==> config.mk <==
export PLATFORM = asap7
export DESIGN_NAME = dmem_access_unit_flat
export DESIGN_NICKNAME = d
export VERILOG_FILES = /design/src/rtl/dmem_access_unit_if.sv /design/src/rtl/dmem_access_unit.sv /design/src/flat_wrapper.sv
export SDC_FILE = /design/constraint.sdc
export NUM_CORES = 1
export LEC_CHECK = 0
export BUFFER_PORTS_ARGS = -buffer_cell BUFx2_ASAP7_75t_R
export CAP_MARGIN = 25
export CORE_ASPECT_RATIO = 0.6
export CORE_UTILIZATION = 25
export CORNER = BC
export DETAILED_ROUTE_END_ITERATION = 16
export RECOVER_POWER = 100
export SYNTH_ARGS = -nofsm -noshare
export SYNTH_HDL_FRONTEND = slang
export SYNTH_SLANG_ARGS = --single-unit
export TNS_END_PERCENT = 5
==> constraint.sdc <==
# times in ps, capacitances in fF
create_clock -name clk -period 240 [get_ports clk]
set_input_delay 60 -clock clk [delete_from_list [all_inputs] [get_ports clk]]
set_output_delay 60 -clock clk [all_outputs]
set_load 2 [all_outputs]
==> src/rtl/dmem_access_unit_if.sv <==
// Bundles the memory-stage pipeline signals and the data-memory bus of
// dmem_access_unit into one interface.
//   master : the access unit itself. It receives the instruction fields and
//            the memory response, and drives stall, the memory request and
//            the completion pulses.
//   slave  : the surrounding pipeline and memory. This is the opposite view.
interface dmem_access_unit_if;
  // Pipeline side: instruction presented to the memory stage
  logic        in_valid;
  logic [6:0]  in_opcode;
  logic [2:0]  in_funct3;
  logic [31:0] in_addr;
  logic [31:0] in_rs2;
  logic        stall;
  // Data-memory bus
  logic        mem_req;
  logic        mem_we;
  logic [31:0] mem_addr;
  logic [3:0]  mem_wstrb;
  logic [31:0] mem_wdata;
  logic        mem_ack;
  logic [31:0] mem_rdata;
  // Result and status toward writeback
  logic [31:0] dmem_out;
  logic        out_valid;
  logic        misaligned;
  logic        bus_error;

  modport master (
    input  in_valid, in_opcode, in_funct3, in_addr, in_rs2,
    input  mem_ack, mem_rdata,
    output stall, mem_req, mem_we, mem_addr, mem_wstrb, mem_wdata,
    output dmem_out, out_valid, misaligned, bus_error
  );

  modport slave (
    output in_valid, in_opcode, in_funct3, in_addr, in_rs2,
    output mem_ack, mem_rdata,
    input  stall, mem_req, mem_we, mem_addr, mem_wstrb, mem_wdata,
    input  dmem_out, out_valid, misaligned, bus_error
  );
endinterface

==> src/rtl/dmem_access_unit.sv <==
// Memory-stage load/store unit. It accepts an aligned LOAD or STORE while
// idle and issues one data-memory request. The request is held stable until
// mem_ack arrives or the request times out. On completion the unit returns
// the load data, shifted so that the addressed byte sits in bits [7:0].
// Ports:
//   clk, rst : single clock, synchronous active-high reset
//   bus      : dmem_access_unit_if.master. It carries the instruction
//              (in_*), stall, the memory bus (mem_*), dmem_out and the
//              one-cycle pulses out_valid, misaligned and bus_error.
// Parameter:
//   TIMEOUT  : number of REQ cycles without mem_ack before the request is
//              aborted.
module dmem_access_unit #(
  parameter int TIMEOUT = 255
) (
  input  logic               clk,
  input  logic               rst,
  dmem_access_unit_if.master bus
);
  localparam logic [6:0] OP_LOAD  = 7'b0000011;
  localparam logic [6:0] OP_STORE = 7'b0100011;

  localparam logic [0:0] ST_IDLE = 1'b0;
  localparam logic [0:0] ST_REQ  = 1'b1;

  localparam int               CNT_W    = (TIMEOUT > 1) ? $clog2(TIMEOUT) : 1;
  localparam logic [CNT_W-1:0] CNT_LAST = CNT_W'(TIMEOUT - 1);

  // Byte enables for a store. The lane shift comes from the low address bits.
  function automatic logic [3:0] store_strb(input logic [2:0] f3,
                                            input logic [1:0] off);
    case (f3)
      3'b000:  store_strb = 4'b0001 << off;
      3'b001:  store_strb = 4'b0011 << off;
      default: store_strb = 4'b1111;
    endcase
  endfunction

  // Store data is replicated across all lanes, so the strobes alone select
  // the bytes that are written.
  function automatic logic [31:0] store_data(input logic [2:0]  f3,
                                             input logic [31:0] rs2);
    case (f3)
      3'b000:  store_data = {4{rs2[7:0]}};
      3'b001:  store_data = {2{rs2[15:0]}};
      default: store_data = rs2;
    endcase
  endfunction

  logic [0:0]       state_q, state_d;
  logic [CNT_W-1:0] cnt_q, cnt_d;
  logic [1:0]       off_q, off_d;
  logic             mem_req_q, mem_req_d;
  logic             mem_we_q, mem_we_d;
  logic [31:0]      mem_addr_q, mem_addr_d;
  logic [3:0]       mem_wstrb_q, mem_wstrb_d;
  logic [31:0]      mem_wdata_q, mem_wdata_d;
  logic [31:0]      dmem_out_q, dmem_out_d;
  logic             out_valid_q, out_valid_d;
  logic             misaligned_q, misaligned_d;
  logic             bus_error_q, bus_error_d;

  logic is_store;
  logic is_mem;
  logic aligned;
  logic accept;
  logic reject;

  always_comb begin
    is_store = (bus.in_opcode == OP_STORE);
    is_mem   = (bus.in_opcode == OP_LOAD) || is_store;
    // funct3[1:0] encodes the access size (00 byte, 01 half, other word).
    // Bit 2 only selects load sign extension, which this unit does not apply.
    case (bus.in_funct3[1:0])
      2'b00:   aligned = 1'b1;
      2'b01:   aligned = ~bus.in_addr[0];
      default: aligned = (bus.in_addr[1:0] == 2'b00);
    endcase
    accept = (state_q == ST_IDLE) && bus.in_valid && is_mem && aligned;
    reject = (state_q == ST_IDLE) && bus.in_valid && is_mem && !aligned;
  end

  always_comb begin
    state_d      = state_q;
    cnt_d        = cnt_q;
    off_d        = off_q;
    mem_req_d    = mem_req_q;
    mem_we_d     = mem_we_q;
    mem_addr_d   = mem_addr_q;
    mem_wstrb_d  = mem_wstrb_q;
    mem_wdata_d  = mem_wdata_q;
    dmem_out_d   = dmem_out_q;
    out_valid_d  = 1'b0;
    misaligned_d = 1'b0;
    bus_error_d  = 1'b0;

    case (state_q)
      ST_IDLE: begin
        if (accept) begin
          state_d     = ST_REQ;
          cnt_d       = '0;
          off_d       = bus.in_addr[1:0];
          mem_req_d   = 1'b1;
          mem_we_d    = is_store;
          mem_addr_d  = {bus.in_addr[31:2], 2'b00};
          mem_wstrb_d = is_store ? store_strb(bus.in_funct3, bus.in_addr[1:0]) : 4'b0000;
          mem_wdata_d = is_store ? store_data(bus.in_funct3, bus.in_rs2) : 32'h0;
        end else if (reject) begin
          misaligned_d = 1'b1;
        end
      end
      default: begin
        // If the ack and the timeout fall in the same cycle, the ack wins.
        if (bus.mem_ack) begin
          state_d     = ST_IDLE;
          mem_req_d   = 1'b0;
          out_valid_d = 1'b1;
          if (!mem_we_q) begin
            dmem_out_d = bus.mem_rdata >> {off_q, 3'b000};
          end
        end else if (cnt_q == CNT_LAST) begin
          state_d     = ST_IDLE;
          mem_req_d   = 1'b0;
          bus_error_d = 1'b1;
        end else begin
          cnt_d = cnt_q + 1'b1;
        end
      end
    endcase
  end

  always_ff @(posedge clk) begin
    if (rst) begin
      state_q      <= ST_IDLE;
      cnt_q        <= '0;
      off_q        <= 2'b00;
      mem_req_q    <= 1'b0;
      mem_we_q     <= 1'b0;
      mem_addr_q   <= 32'h0;
      mem_wstrb_q  <= 4'b0000;
      mem_wdata_q  <= 32'h0;
      dmem_out_q   <= 32'h0;
      out_valid_q  <= 1'b0;
      misaligned_q <= 1'b0;
      bus_error_q  <= 1'b0;
    end else begin
      state_q      <= state_d;
      cnt_q        <= cnt_d;
      off_q        <= off_d;
      mem_req_q    <= mem_req_d;
      mem_we_q     <= mem_we_d;
      mem_addr_q   <= mem_addr_d;
      mem_wstrb_q  <= mem_wstrb_d;
      mem_wdata_q  <= mem_wdata_d;
      dmem_out_q   <= dmem_out_d;
      out_valid_q  <= out_valid_d;
      misaligned_q <= misaligned_d;
      bus_error_q  <= bus_error_d;
    end
  end

  // The pipeline is held while a request is being accepted and while it
  // waits for the ack. It is released in the ack cycle, so the same
  // instruction is not accepted a second time.
  assign bus.stall      = accept || ((state_q == ST_REQ) && !bus.mem_ack);
  assign bus.mem_req    = mem_req_q;
  assign bus.mem_we     = mem_we_q;
  assign bus.mem_addr   = mem_addr_q;
  assign bus.mem_wstrb  = mem_wstrb_q;
  assign bus.mem_wdata  = mem_wdata_q;
  assign bus.dmem_out   = dmem_out_q;
  assign bus.out_valid  = out_valid_q;
  assign bus.misaligned = misaligned_q;
  assign bus.bus_error  = bus_error_q;
endmodule

==> src/flat_wrapper.sv <==
// flat-port wrapper written by rule: the top's interface ports become plain ports
module dmem_access_unit_flat 
#(
  parameter int TIMEOUT = 255
)
  (clk, rst, bus_in_valid, bus_in_opcode, bus_in_funct3, bus_in_addr, bus_in_rs2, bus_mem_ack, bus_mem_rdata, bus_stall, bus_mem_req, bus_mem_we, bus_mem_addr, bus_mem_wstrb, bus_mem_wdata, bus_dmem_out, bus_out_valid, bus_misaligned, bus_bus_error);
  dmem_access_unit_if bus_i ();
  input  logic clk;
  input  logic rst;
  input wire logic [$bits(bus_i.in_valid)-1:0] bus_in_valid;
  input wire logic [$bits(bus_i.in_opcode)-1:0] bus_in_opcode;
  input wire logic [$bits(bus_i.in_funct3)-1:0] bus_in_funct3;
  input wire logic [$bits(bus_i.in_addr)-1:0] bus_in_addr;
  input wire logic [$bits(bus_i.in_rs2)-1:0] bus_in_rs2;
  input wire logic [$bits(bus_i.mem_ack)-1:0] bus_mem_ack;
  input wire logic [$bits(bus_i.mem_rdata)-1:0] bus_mem_rdata;
  output wire logic [$bits(bus_i.stall)-1:0] bus_stall;
  output wire logic [$bits(bus_i.mem_req)-1:0] bus_mem_req;
  output wire logic [$bits(bus_i.mem_we)-1:0] bus_mem_we;
  output wire logic [$bits(bus_i.mem_addr)-1:0] bus_mem_addr;
  output wire logic [$bits(bus_i.mem_wstrb)-1:0] bus_mem_wstrb;
  output wire logic [$bits(bus_i.mem_wdata)-1:0] bus_mem_wdata;
  output wire logic [$bits(bus_i.dmem_out)-1:0] bus_dmem_out;
  output wire logic [$bits(bus_i.out_valid)-1:0] bus_out_valid;
  output wire logic [$bits(bus_i.misaligned)-1:0] bus_misaligned;
  output wire logic [$bits(bus_i.bus_error)-1:0] bus_bus_error;
  assign bus_i.in_valid = bus_in_valid;
  assign bus_i.in_opcode = bus_in_opcode;
  assign bus_i.in_funct3 = bus_in_funct3;
  assign bus_i.in_addr = bus_in_addr;
  assign bus_i.in_rs2 = bus_in_rs2;
  assign bus_i.mem_ack = bus_mem_ack;
  assign bus_i.mem_rdata = bus_mem_rdata;
  assign bus_stall = bus_i.stall;
  assign bus_mem_req = bus_i.mem_req;
  assign bus_mem_we = bus_i.mem_we;
  assign bus_mem_addr = bus_i.mem_addr;
  assign bus_mem_wstrb = bus_i.mem_wstrb;
  assign bus_mem_wdata = bus_i.mem_wdata;
  assign bus_dmem_out = bus_i.dmem_out;
  assign bus_out_valid = bus_i.out_valid;
  assign bus_misaligned = bus_i.misaligned;
  assign bus_bus_error = bus_i.bus_error;
  dmem_access_unit #(.TIMEOUT(TIMEOUT)) u_core (.clk(clk), .rst(rst), .bus(bus_i));
endmodule
==> results of run 1 <==
state kept, by name, summed over array words and instances, names as in the netlist:
| signal | count |
|---|---|
| u_core.bus.dmem_out | 32 |
| u_core.bus.mem_wdata | 32 |
| u_core.bus.mem_addr | 30 |
| u_core.cnt_q | 8 |
| u_core.bus.mem_wstrb | 4 |
| u_core.off_q | 2 |
| u_core.bus.bus_error | 1 |
| u_core.bus.mem_req | 1 |
| u_core.bus.mem_we | 1 |
| u_core.bus.misaligned | 1 |
| u_core.bus.out_valid | 1 |
| u_core.state_q | 1 |
cell families after synthesis:
logic type / after synthesis / synth area share (%)
buf+inv: 189 / 12.0
flops: 114 / 39.9
other cells: 1 / 0.0525
simple gates: 196 / 20.9
compound gates: 200 / 27.2
metal layers:
layer  track usage [%]  vias up
M4                3.74      148
M2                16.7     3633
M6                   0        0
M7                   0        -
M1                   -     2726
M3                11.6      447
M5                3.48        0
layout make-up:
cell class                 count  area, um^2  share of cell area [%]
tie                            2      0.0875                  0.0801
tap                          104        3.03                    2.78
clock buffer                  26        7.83                    7.17
inverter                     142        6.24                    5.71
sequential                   114        33.3                    30.4
timing repair buffer         241        18.2                    16.7
multi-input combinational    396        40.0                    36.7
clock inverter                 6       0.539                   0.494
how the worst max path moves through the flow:
stage                                start                      end  depth (start not counted)
after floorplan           bus_in_opcode[6]                bus_stall                          6
after global placement    bus_in_opcode[0]  u_core.bus.mem_addr[16]                          7
after detailed placement    bus_in_addr[0]   u_core.bus.mem_addr[9]                          7
after CTS                   u_core.state_q                bus_stall                          4
after global routing        u_core.state_q                bus_stall                          4
final                       u_core.state_q                bus_stall                          4
cell usage in the layout, fill, tap and decap left out, drive strengths merged:
master | Yosys | final
NOR2 | 22 | 22
TIELO | 1 | 2
OA21 | 17 | 17
AND5 | 2 | 2
NAND2 | 30 | 30
AND4 | 1 | 1
OA211 | 69 | 69
AO32 | 1 | 1
AND3 | 10 | 10
OR4 | 6 | 6
AO22 | 32 | 32
BUF | 47 | 267
AO221 | 8 | 8
OAI22 | 8 | 8
OR5 | 1 | 1
OA33 | 1 | 1
AOI21 | 9 | 9
INV | 142 | 148
OR3 | 16 | 16
DFFHQN | 114 | 114
OR2 | 35 | 35
AO21 | 48 | 48
AND2 | 73 | 73
OAI21 | 7 | 7
synth_stat cells (all sizes together):
library cell	count
AO21	48
INV	142
OR4	6
BUF	47
OR5	1
OR2	35
TIELO	1
OA21	17
NOR2	22
AND5	2
AO22	32
AND3	10
OAI21	7
OA33	1
AO221	8
AOI21	9
AND2	73
OR3	16
AO32	1
OAI22	8
DFFHQN	114
OA211	69
AND4	1
NAND2	30
report_power, final:
| group | switching, mW | leakage (nW) | internal [mW] |
|---|---|---|---|
| registers | 0.000578 | 18.9 | 0.722 |
| logic | 0.0676 | 48.8 | 0.0728 |
| clock network | 0.399 | 8.28 | 0.957 |
| total | 0.467 | 75.9 | 1.75 |
stage by stage:
step                std cells  utilization (%)  worst slack (ps)  hold slack [ps]
finish                   1031             33.0             0.513             16.4
CTS                      1031             33.2            -0.508             14.7
global route             1031             33.0             -3.53             15.2
floorplan                 701                -              5.80             46.6
detailed placement        997             30.6              8.28             47.8
global placement          997             30.6              9.60             47.6
worst register-to-register path, stage delays in order (launching register included):
cell and delay (ps):
DFFHQNx2 41, BUFx3 17, INVx1 12, OR4x1 29, OR3x1 41, BUFx3 34, OR2x2 32, OA211x2 25
timing repair:
item | CTS | global route
resized for setup | 2 | 0
endpoints found under the setup margin | 1 | 1
pin swaps | 2 | 0
gates cloned | 0 | 0
setup buffers | 2 | 0
==> results.py, run 1 <==
metrics = {
    "run_status": {
        "outcome": "completed",
    },
    "global_route": {
        "grt_pass1_vias": 6291,
        "gr-total-overflow": 0,
        "grt_usage_pct": 7.14,
        "grt_pass1_wl_um": 3550,
        "grt_max_degree": 44,
    },
    "synth": {
        "synth_area_per_cell_um2": 0.119,
        "ys_ff_latch": 114,
        "synth_top_cell_by_area": "DFFHQNx1",
        "synth_area_leaders": "DFFHQNx1, OA211x2, AND2x2",
        "syn-instance-count": 700,
        "synth_cell_types": 30,
        "yosysSeqAreaShare_pct": 39.9,
        "synth_warnings": 1,
        "yosys.area.top_type_share_pct": 39.9,
        "syn_area_um2": 83.3,
    },
    "clocking": {
        "cts.clk_slew.worst_paths_ps": 10,
        "cts_root_buf": "BUFx8",
        "hold_buffers": 0,
        "max-clock-path-buffers": 2,
        "clock_latency_ps": 62,
        "htreeDepth": 4,
        "cts_tree": "built",
        "cts_num_sinks": 114,
        "cts_buffers": 17,
    },
    "drt": {
        "wl_um": 2430,
        "viasPerCell": 6.74,
        "m3WireLength_um": 958,
        "drc": 0,
        "num_vias": 6954,
        "ant_nets": 0,
        "highest_layer": "M5",
        "drt_pass1_iterations": 4,
        "wl_per_cell_um": 2.36,
        "dr_wl_m4_um": 277,
        "first_iter_violations": 144,
        "wl_m2_um": 1030,
    },
    "timing": {
        "tns_ps": 0,
        "setup_violations": 0,
        "tightest_slew_ps": 149,
        "finalClockSkew_ps": 8.97,
        "max_freq_mhz": 4180,
        "fin_crit_sh_pct": 99.8,
        "grt_setup_unrepaired": "true",
        "maxSlewViolCount": 0,
        "slew_headroom_pct": 53.5,
        "period_minus_slack_ps": 239,
        "hold_viol": 0,
    },
    "layout": {
        "finalInstanceArea_um2": 109,
        "area.growth.synth_to_final_pct": 31.1,
        "fillers": 1576,
        "final_nets": 1024,
        "drive_gt1_share_pct": 50.8,
        "diodes": 0,
    },
    "pwr": {
        "power.total_mw": 2.22,
        "peakVddDrop_v": 0.00552,
        "p_leak_nw": 75.9,
        "powerDensity_nw_per_um2": 20300,
    },
    "floorplanning": {
        "die_area_um2": 413,
        "start_util_pct": 25.2,
        "core-area_um2": 331,
        "io_pins": 216,
        "die_width_um": 25.6,
        "die_h_um": 16.1,
        "rows": 52,
    },
    "worst_setup_path": {
        "crit_buf_inv": 1,
        "cpMostUsedCell": "AND3x1",
        "r2r_slack_ps": 3,
        "crit_path_start_kind": "register",
        "cp_max_fo": 3,
        "cp.arrival_ps": 179,
        "critPathMaxStageDelay_ps": 41,
        "cp_cell_sequence": "AND3x1 > AND3x1 > OR2x2 > BUFx3",
        "crit_required_ps": 180,
        "critPathSlowestCell": "DFFHQNx2",
        "path_delay_family": "simple AND/OR/NAND/NOR gates",
        "crit_type": "register to output pin",
        "worstSetupEndpointType": "output pin",
        "r2r_end": "u_core.bus.mem_addr[7]",
        "r2r_cells": 7,
        "reg2reg_from": "u_core.state_q",
    },
    "run": {
        "maxCapViolations": 0,
    },
    "worst_hold_path": {
        "min_delay_worst_endpoint": "u_core.bus.out_valid",
        "hold_class": "input port to register",
        "min_from": "bus_mem_ack",
        "hold_depth": 2,
    },
    "placed_design": {
        "placed_area_um2": 101,
        "port_buffers": 213,
        "place.gp.congestion": 0.557,
        "dp_hpwl_um": 1870,
    },
}
Power figures use the tool's default switching activity.
==> inputs of run 2 (changes only) <==
--- a/config.mk
+++ b/config.mk
@@ -12,6 +12,7 @@
 export CORNER = BC
 export DETAILED_ROUTE_END_ITERATION = 16
 export RECOVER_POWER = 100
+export SETUP_SLACK_MARGIN = 20.0
 export SYNTH_ARGS = -nofsm -noshare
 export SYNTH_HDL_FRONTEND = slang
 export SYNTH_SLANG_ARGS = --single-unit
==> run 2 against run 1 <==
Net effect:
- final cell count down 0.58%
- clock skew shrank 5.2 ps
- core utilization fell by 0.36 points
- register-to-register slack improved by 2 ps
- count of clock-buffer cells in the layout increased by 3
- first-iteration DRC count grew 0.69%
- combinational power about the same
- global-route usage about the same
- hold slack improved by 2.9 ps
- sequential share of layout area is 0.33 points higher
- critical path depth rose by 3
- largest cell class unchanged
==> results.py, run 2 (synthesized netlist as in run 1, its figures left out) <==
metrics = {
    "floorplanning": {
        "die_width_um": 25.6,
        "core-area_um2": 331,
        "rows": 52,
        "io_pins": 216,
        "die_h_um": 16.1,
        "start_util_pct": 25.2,
        "die_area_um2": 413,
    },
    "clocking": {
        "cts_root_buf": "BUFx8",
        "clock_latency_ps": 58,
        "htreeDepth": 4,
        "cts_num_sinks": 114,
        "cts_buffers": 17,
        "cts_tree": "built",
        "cts.clk_slew.worst_paths_ps": 9,
        "max-clock-path-buffers": 2,
        "hold_buffers": 0,
    },
    "layout": {
        "ff_latch_area_um2": 33.3,
        "drive_gt1_share_pct": 50.8,
        "diodes": 0,
        "final_nets": 1020,
        "multi_input_area_um2": 40.3,
        "area.growth.synth_to_final_pct": 29.7,
        "final_common_cell": "BUFx2",
        "layout_common_cells": "BUFx2, INVx1, DFFHQNx1, AND2x2, OA211x2",
        "post-route-util_pct": 32.7,
        "fillers": 1579,
    },
    "drt": {
        "drc": 0,
        "wl_um": 2430,
        "viasPerCell": 6.74,
        "first_iter_violations": 145,
        "num_vias": 6909,
        "drt_pass1_iterations": 4,
        "wl_per_cell_um": 2.37,
        "ant_nets": 0,
    },
    "timing": {
        "grt_setup_unrepaired": "true",
        "finalClockSkew_ps": 3.74,
        "worst_slack_ps": 5.31,
        "period_minus_slack_ps": 235,
        "slew_headroom_pct": 51.7,
        "max_freq_mhz": 4260,
        "maxSlewViolCount": 0,
        "hold_viol": 0,
        "worst_hold_slack_ps": 19.3,
        "fin_crit_sh_pct": 97.8,
        "setup_violations": 0,
        "tightest_slew_ps": 155,
    },
    "pwr": {
        "p_leak_nw": 74.5,
        "powerDensity_nw_per_um2": 19100,
        "peakVddDrop_v": 0.00524,
    },
    "global_route": {
        "grt_usage_pct": 7.14,
        "grt_pass1_vias": 6443,
        "gr-total-overflow": 0,
        "grt_pass1_wl_um": 3560,
        "grt_max_degree": 44,
    },
    "worst_setup_path": {
        "crit_required_ps": 292,
        "cp.arrival_ps": 287,
        "crit_path_start_kind": "register",
        "worstSetupEndpointType": "register",
        "cp_max_fo": 35,
        "crit_type": "register to register",
    },
    "placed_design": {
        "dp_hpwl_um": 1850,
        "dp_slack_ps": 10.9,
        "place.gp.congestion": 0.555,
        "port_buffers": 213,
    },
    "run": {
        "maxCapViolations": 0,
    },
    "run_status": {
        "outcome": "completed",
    },
    "worst_hold_path": {
        "hold_class": "input port to register",
    },
}
[run 2: critical path, cell delays in order, from the launching register on]
cell,delay [ps]
DFFHQNx2,42
BUFx3,18
INVx1,14
OR4x1,35
OR3x1,31
BUFx6f,21
OR2x2,26
OA211x2,25
[run 2: layer usage]
layer / global-route usage, % / wire [um] / vias to the layer above
M1: - / - / 2716
M2: 16.9 / 1030 / 3596
M3: 11.8 / 972 / 454
M4: 3.55 / 266 / 143
M5: 3.24 / 158 / 0
M6: 0 / 0 / 0
M7: 0 / 0 / -
[run 2: what timing repair did]
action | CTS | global route
hold endpoints to repair | 0 | 0
setup buffers | 2 | 0
pin swaps | 1 | 1
resized for setup | 2 | 2
endpoints found under the setup margin | 1 | 27
[run 2: report_power, final]
part	internal (mW)	total (mW)	switching [mW]	leakage, nW
sequential	0.724	0.724	0.000586	18.9
clock	0.844	1.20	0.352	7.14
combinational	0.0725	0.141	0.0681	48.5
total	1.64	2.06	0.421	74.5
[run 2: metrics by stage]
stage | setup TNS (ps) | total power [mW] | instance area, um^2 | cells
6_report | 0 | 2.06 | 108 | 1025
4_1_cts | -1.35 | 2.08 | 108 | 1025
2_1_floorplan | 0 | 0.821 | 83.5 | 701
3_5_place_dp | 0 | 0.884 | 101 | 993
3_3_place_gp | 0 | 0.884 | 101 | 993
5_1_grt | 0 | 2.11 | 108 | 1025
[run 2: path summary, 6_finish.rpt]
path,start,end,slack [ps],depth (start not counted)
max,u_core.state_q,u_core.bus.mem_addr[24],5,7
min,bus_mem_ack,u_core.bus.out_valid,19,2
max reg2reg,u_core.state_q,u_core.bus.mem_addr[24],5,7
min reg2reg,u_core.bus.dmem_out[23],u_core.bus.dmem_out[23],48,2
[run 2: layout make-up]
type / count / area share, %
inverter: 142 / 5.78
timing repair buffer: 237 / 16.5
tie: 2 / 0.0810
multi-input combinational: 396 / 37.3
clock inverter: 1 / 0.0675
sequential: 114 / 30.8
clock buffer: 29 / 6.69
tap: 104 / 2.81
==> inputs of run 3 (changes only) <==
--- a/config.mk
+++ b/config.mk
@@ -8,9 +8,10 @@
 export BUFFER_PORTS_ARGS = -buffer_cell BUFx2_ASAP7_75t_R
 export CAP_MARGIN = 25
 export CORE_ASPECT_RATIO = 0.6
-export CORE_UTILIZATION = 25
+export CORE_UTILIZATION = 52
 export CORNER = BC
 export DETAILED_ROUTE_END_ITERATION = 16
+export PLACE_DENSITY = 0.82
 export RECOVER_POWER = 100
 export SETUP_SLACK_MARGIN = 20.0
 export SYNTH_ARGS = -nofsm -noshare
==> run 3 against run 2 <==
Net effect:
- the flow now finishes with violations (negative setup slack)
- clock skew shrank 0.30 ps
- combinational power is essentially flat
- final cell count shrank 2.8%
- worst setup slack lost 18 ps
- non-clock buffer count grew 1
- clock power shrank 23%
- power shrank 13%
- critical path depth is the same
- flip-flop and latch count is the same
- maximum frequency shrank 7.0%
- hold slack lost 3.4 ps
- critical path type unchanged
- largest cell class unchanged
- largest power group unchanged
==> results.py, run 3 (synthesized netlist as in run 1, its figures left out) <==
metrics = {
    "floorplanning": {
        "die_width_um": 18.3,
        "die_area_um2": 217,
        "core-area_um2": 159,
        "rows": 36,
        "io_pins": 216,
        "start_util_pct": 52.6,
        "die_h_um": 11.8,
    },
    "layout": {
        "final_nets": 1021,
        "fillers": 866,
        "area.growth.synth_to_final_pct": 26.6,
        "final_common_cell": "BUFx2",
        "drive_gt1_share_pct": 50.6,
        "diodes": 0,
        "ff_latch_area_um2": 33.2,
        "layout_common_cells": "BUFx2, INVx1, DFFHQNx1, AND2x2, OA211x2",
        "fin_cells": 996,
        "multi_input_area_um2": 40.1,
        "post-route-util_pct": 66.6,
    },
    "run_status": {
        "outcome": "finished, violations left",
        "violations": "negative setup slack",
    },
    "clocking": {
        "cts.clk_slew.worst_paths_ps": 11,
        "hold_buffers": 0,
        "htreeDepth": 4,
        "cts_num_sinks": 114,
        "clock_latency_ps": 61,
        "cts_tree": "built",
        "cts_root_buf": "BUFx4",
        "cts_buffers": 17,
        "max-clock-path-buffers": 2,
    },
    "timing": {
        "hold_viol": 0,
        "worst_slack_ps": -12.2,
        "max_freq_mhz": 3960,
        "worst_hold_slack_ps": 15.9,
        "fin_crit_sh_pct": 105,
        "period_minus_slack_ps": 252,
        "finalClockSkew_ps": 3.44,
        "slew_headroom_pct": 46.1,
        "maxSlewViolCount": 0,
        "setup_violations": 29,
        "grt_setup_unrepaired": "true",
        "tightest_slew_ps": 173,
    },
    "pwr": {
        "switchingPower_mw": 0.426,
        "seqPwrFrac_pct": 40.3,
        "combPwrFrac_pct": 7.7,
        "clock_power_share_pct": 52.0,
        "peakVddDrop_v": 0.00849,
        "p_leak_nw": 72.6,
        "swShare_pct": 23.8,
        "power.internal_mw": 1.36,
        "powerDensity_nw_per_um2": 16900,
    },
    "worst_setup_path": {
        "worstSetupEndpointType": "register",
        "cp_cell_sequence": "BUFx3 > AND3x1 > AND3x1 > BUFx3 > BUFx3 > BUFx2 > OA211x2",
        "cp-startpoint": "u_core.state_q",
        "cp_max_fo": 43,
        "crit_type": "register to register",
        "path_delay_family": "buffers and inverters",
        "reg2reg_from": "u_core.state_q",
        "critPathMaxStageDelay_ps": 45,
        "cpMostUsedCell": "BUFx3",
        "critPathSlowestCell": "BUFx2",
        "crit_buf_inv": 4,
        "cp.arrival_ps": 302,
        "crit_required_ps": 290,
        "crit_path_start_kind": "register",
    },
    "placed_design": {
        "dp_slack_ps": 5.74,
        "place.gp.congestion": 0.567,
        "placedCellCount": 958,
        "dp_hpwl_um": 1550,
        "port_buffers": 213,
    },
    "drt": {
        "wl_per_cell_um": 2.07,
        "num_vias": 6926,
        "drt_pass1_iterations": 5,
        "wl_um": 2060,
        "viasPerCell": 6.95,
        "drc": 0,
        "ant_nets": 0,
        "first_iter_violations": 188,
    },
    "global_route": {
        "grt_pass1_vias": 6249,
        "grt_max_degree": 44,
        "grt_usage_pct": 11.5,
        "grt_pass1_wl_um": 3170,
        "gr-total-overflow": 0,
    },
    "run": {
        "maxCapViolations": 0,
    },
    "worst_hold_path": {
        "hold_class": "input port to register",
        "min_from": "bus_mem_ack",
    },
}
-- run 3: metal layers --
layer,up-vias,wire length [um],track usage [%]
M1,2720,-,-
M2,3512,862,29.4
M3,539,767,17.8
M4,155,280,5.01
M5,0,147,4.74
M6,0,0,0
M7,-,0,0
-- run 3: final timing paths --
check / endpoint / slack [ps] / cells past startpoint
max reg2reg: u_core.bus.mem_addr[5] / -12 / 7
min reg2reg: u_core.bus.dmem_out[17] / 48 / 2
min: u_core.bus.out_valid / 16 / 2
max: u_core.bus.mem_addr[5] / -12 / 7
-- run 3: power groups by stage --
stage | Sequential [mW] | Combinational, mW | Clock (mW)
final | 0.720 | 0.138 | 0.929
after CTS | 0.721 | 0.137 | 0.935
after detailed placement | 0.743 | 0.136 | 0
after global routing | 0.720 | 0.144 | 0.961
after floorplan | 0.743 | 0.0785 | 0
after global placement | 0.743 | 0.136 | 0
-- run 3: through the flow --
step           power (mW)  TNS, ps  cell area, um^2
2_1_floorplan       0.821        0             83.5
3_3_place_gp        0.878        0             99.3
3_5_place_dp        0.879        0             99.3
4_1_cts              1.79    -6.44              106
5_1_grt              1.82     -222              106
6_report             1.79     -254              106
-- run 3: layout make-up --
class	count	share of cell area, %
clock buffer	21	4.31
clock inverter	11	1.22
sequential	114	31.5
inverter	142	5.90
tie	2	0.0829
timing repair buffer	238	17.0
multi-input combinational	396	38.0
tap	72	1.99
-- run 3: timing repair --
item / in CTS / in global routing
endpoints found under the setup margin: 1 / 1
gates resized for setup: 1 / 0
setup buffers: 4 / 2
pin swaps: 1 / 1
-- run 3: worst reg2reg max path: cells and delay by family, from the launching register on --
family	cells	stage delay, ps
flip-flops	1	39
AO/OA/AOI/OAI	1	75
buffers and inverters	4	86
AND/OR/NAND/NOR	2	41
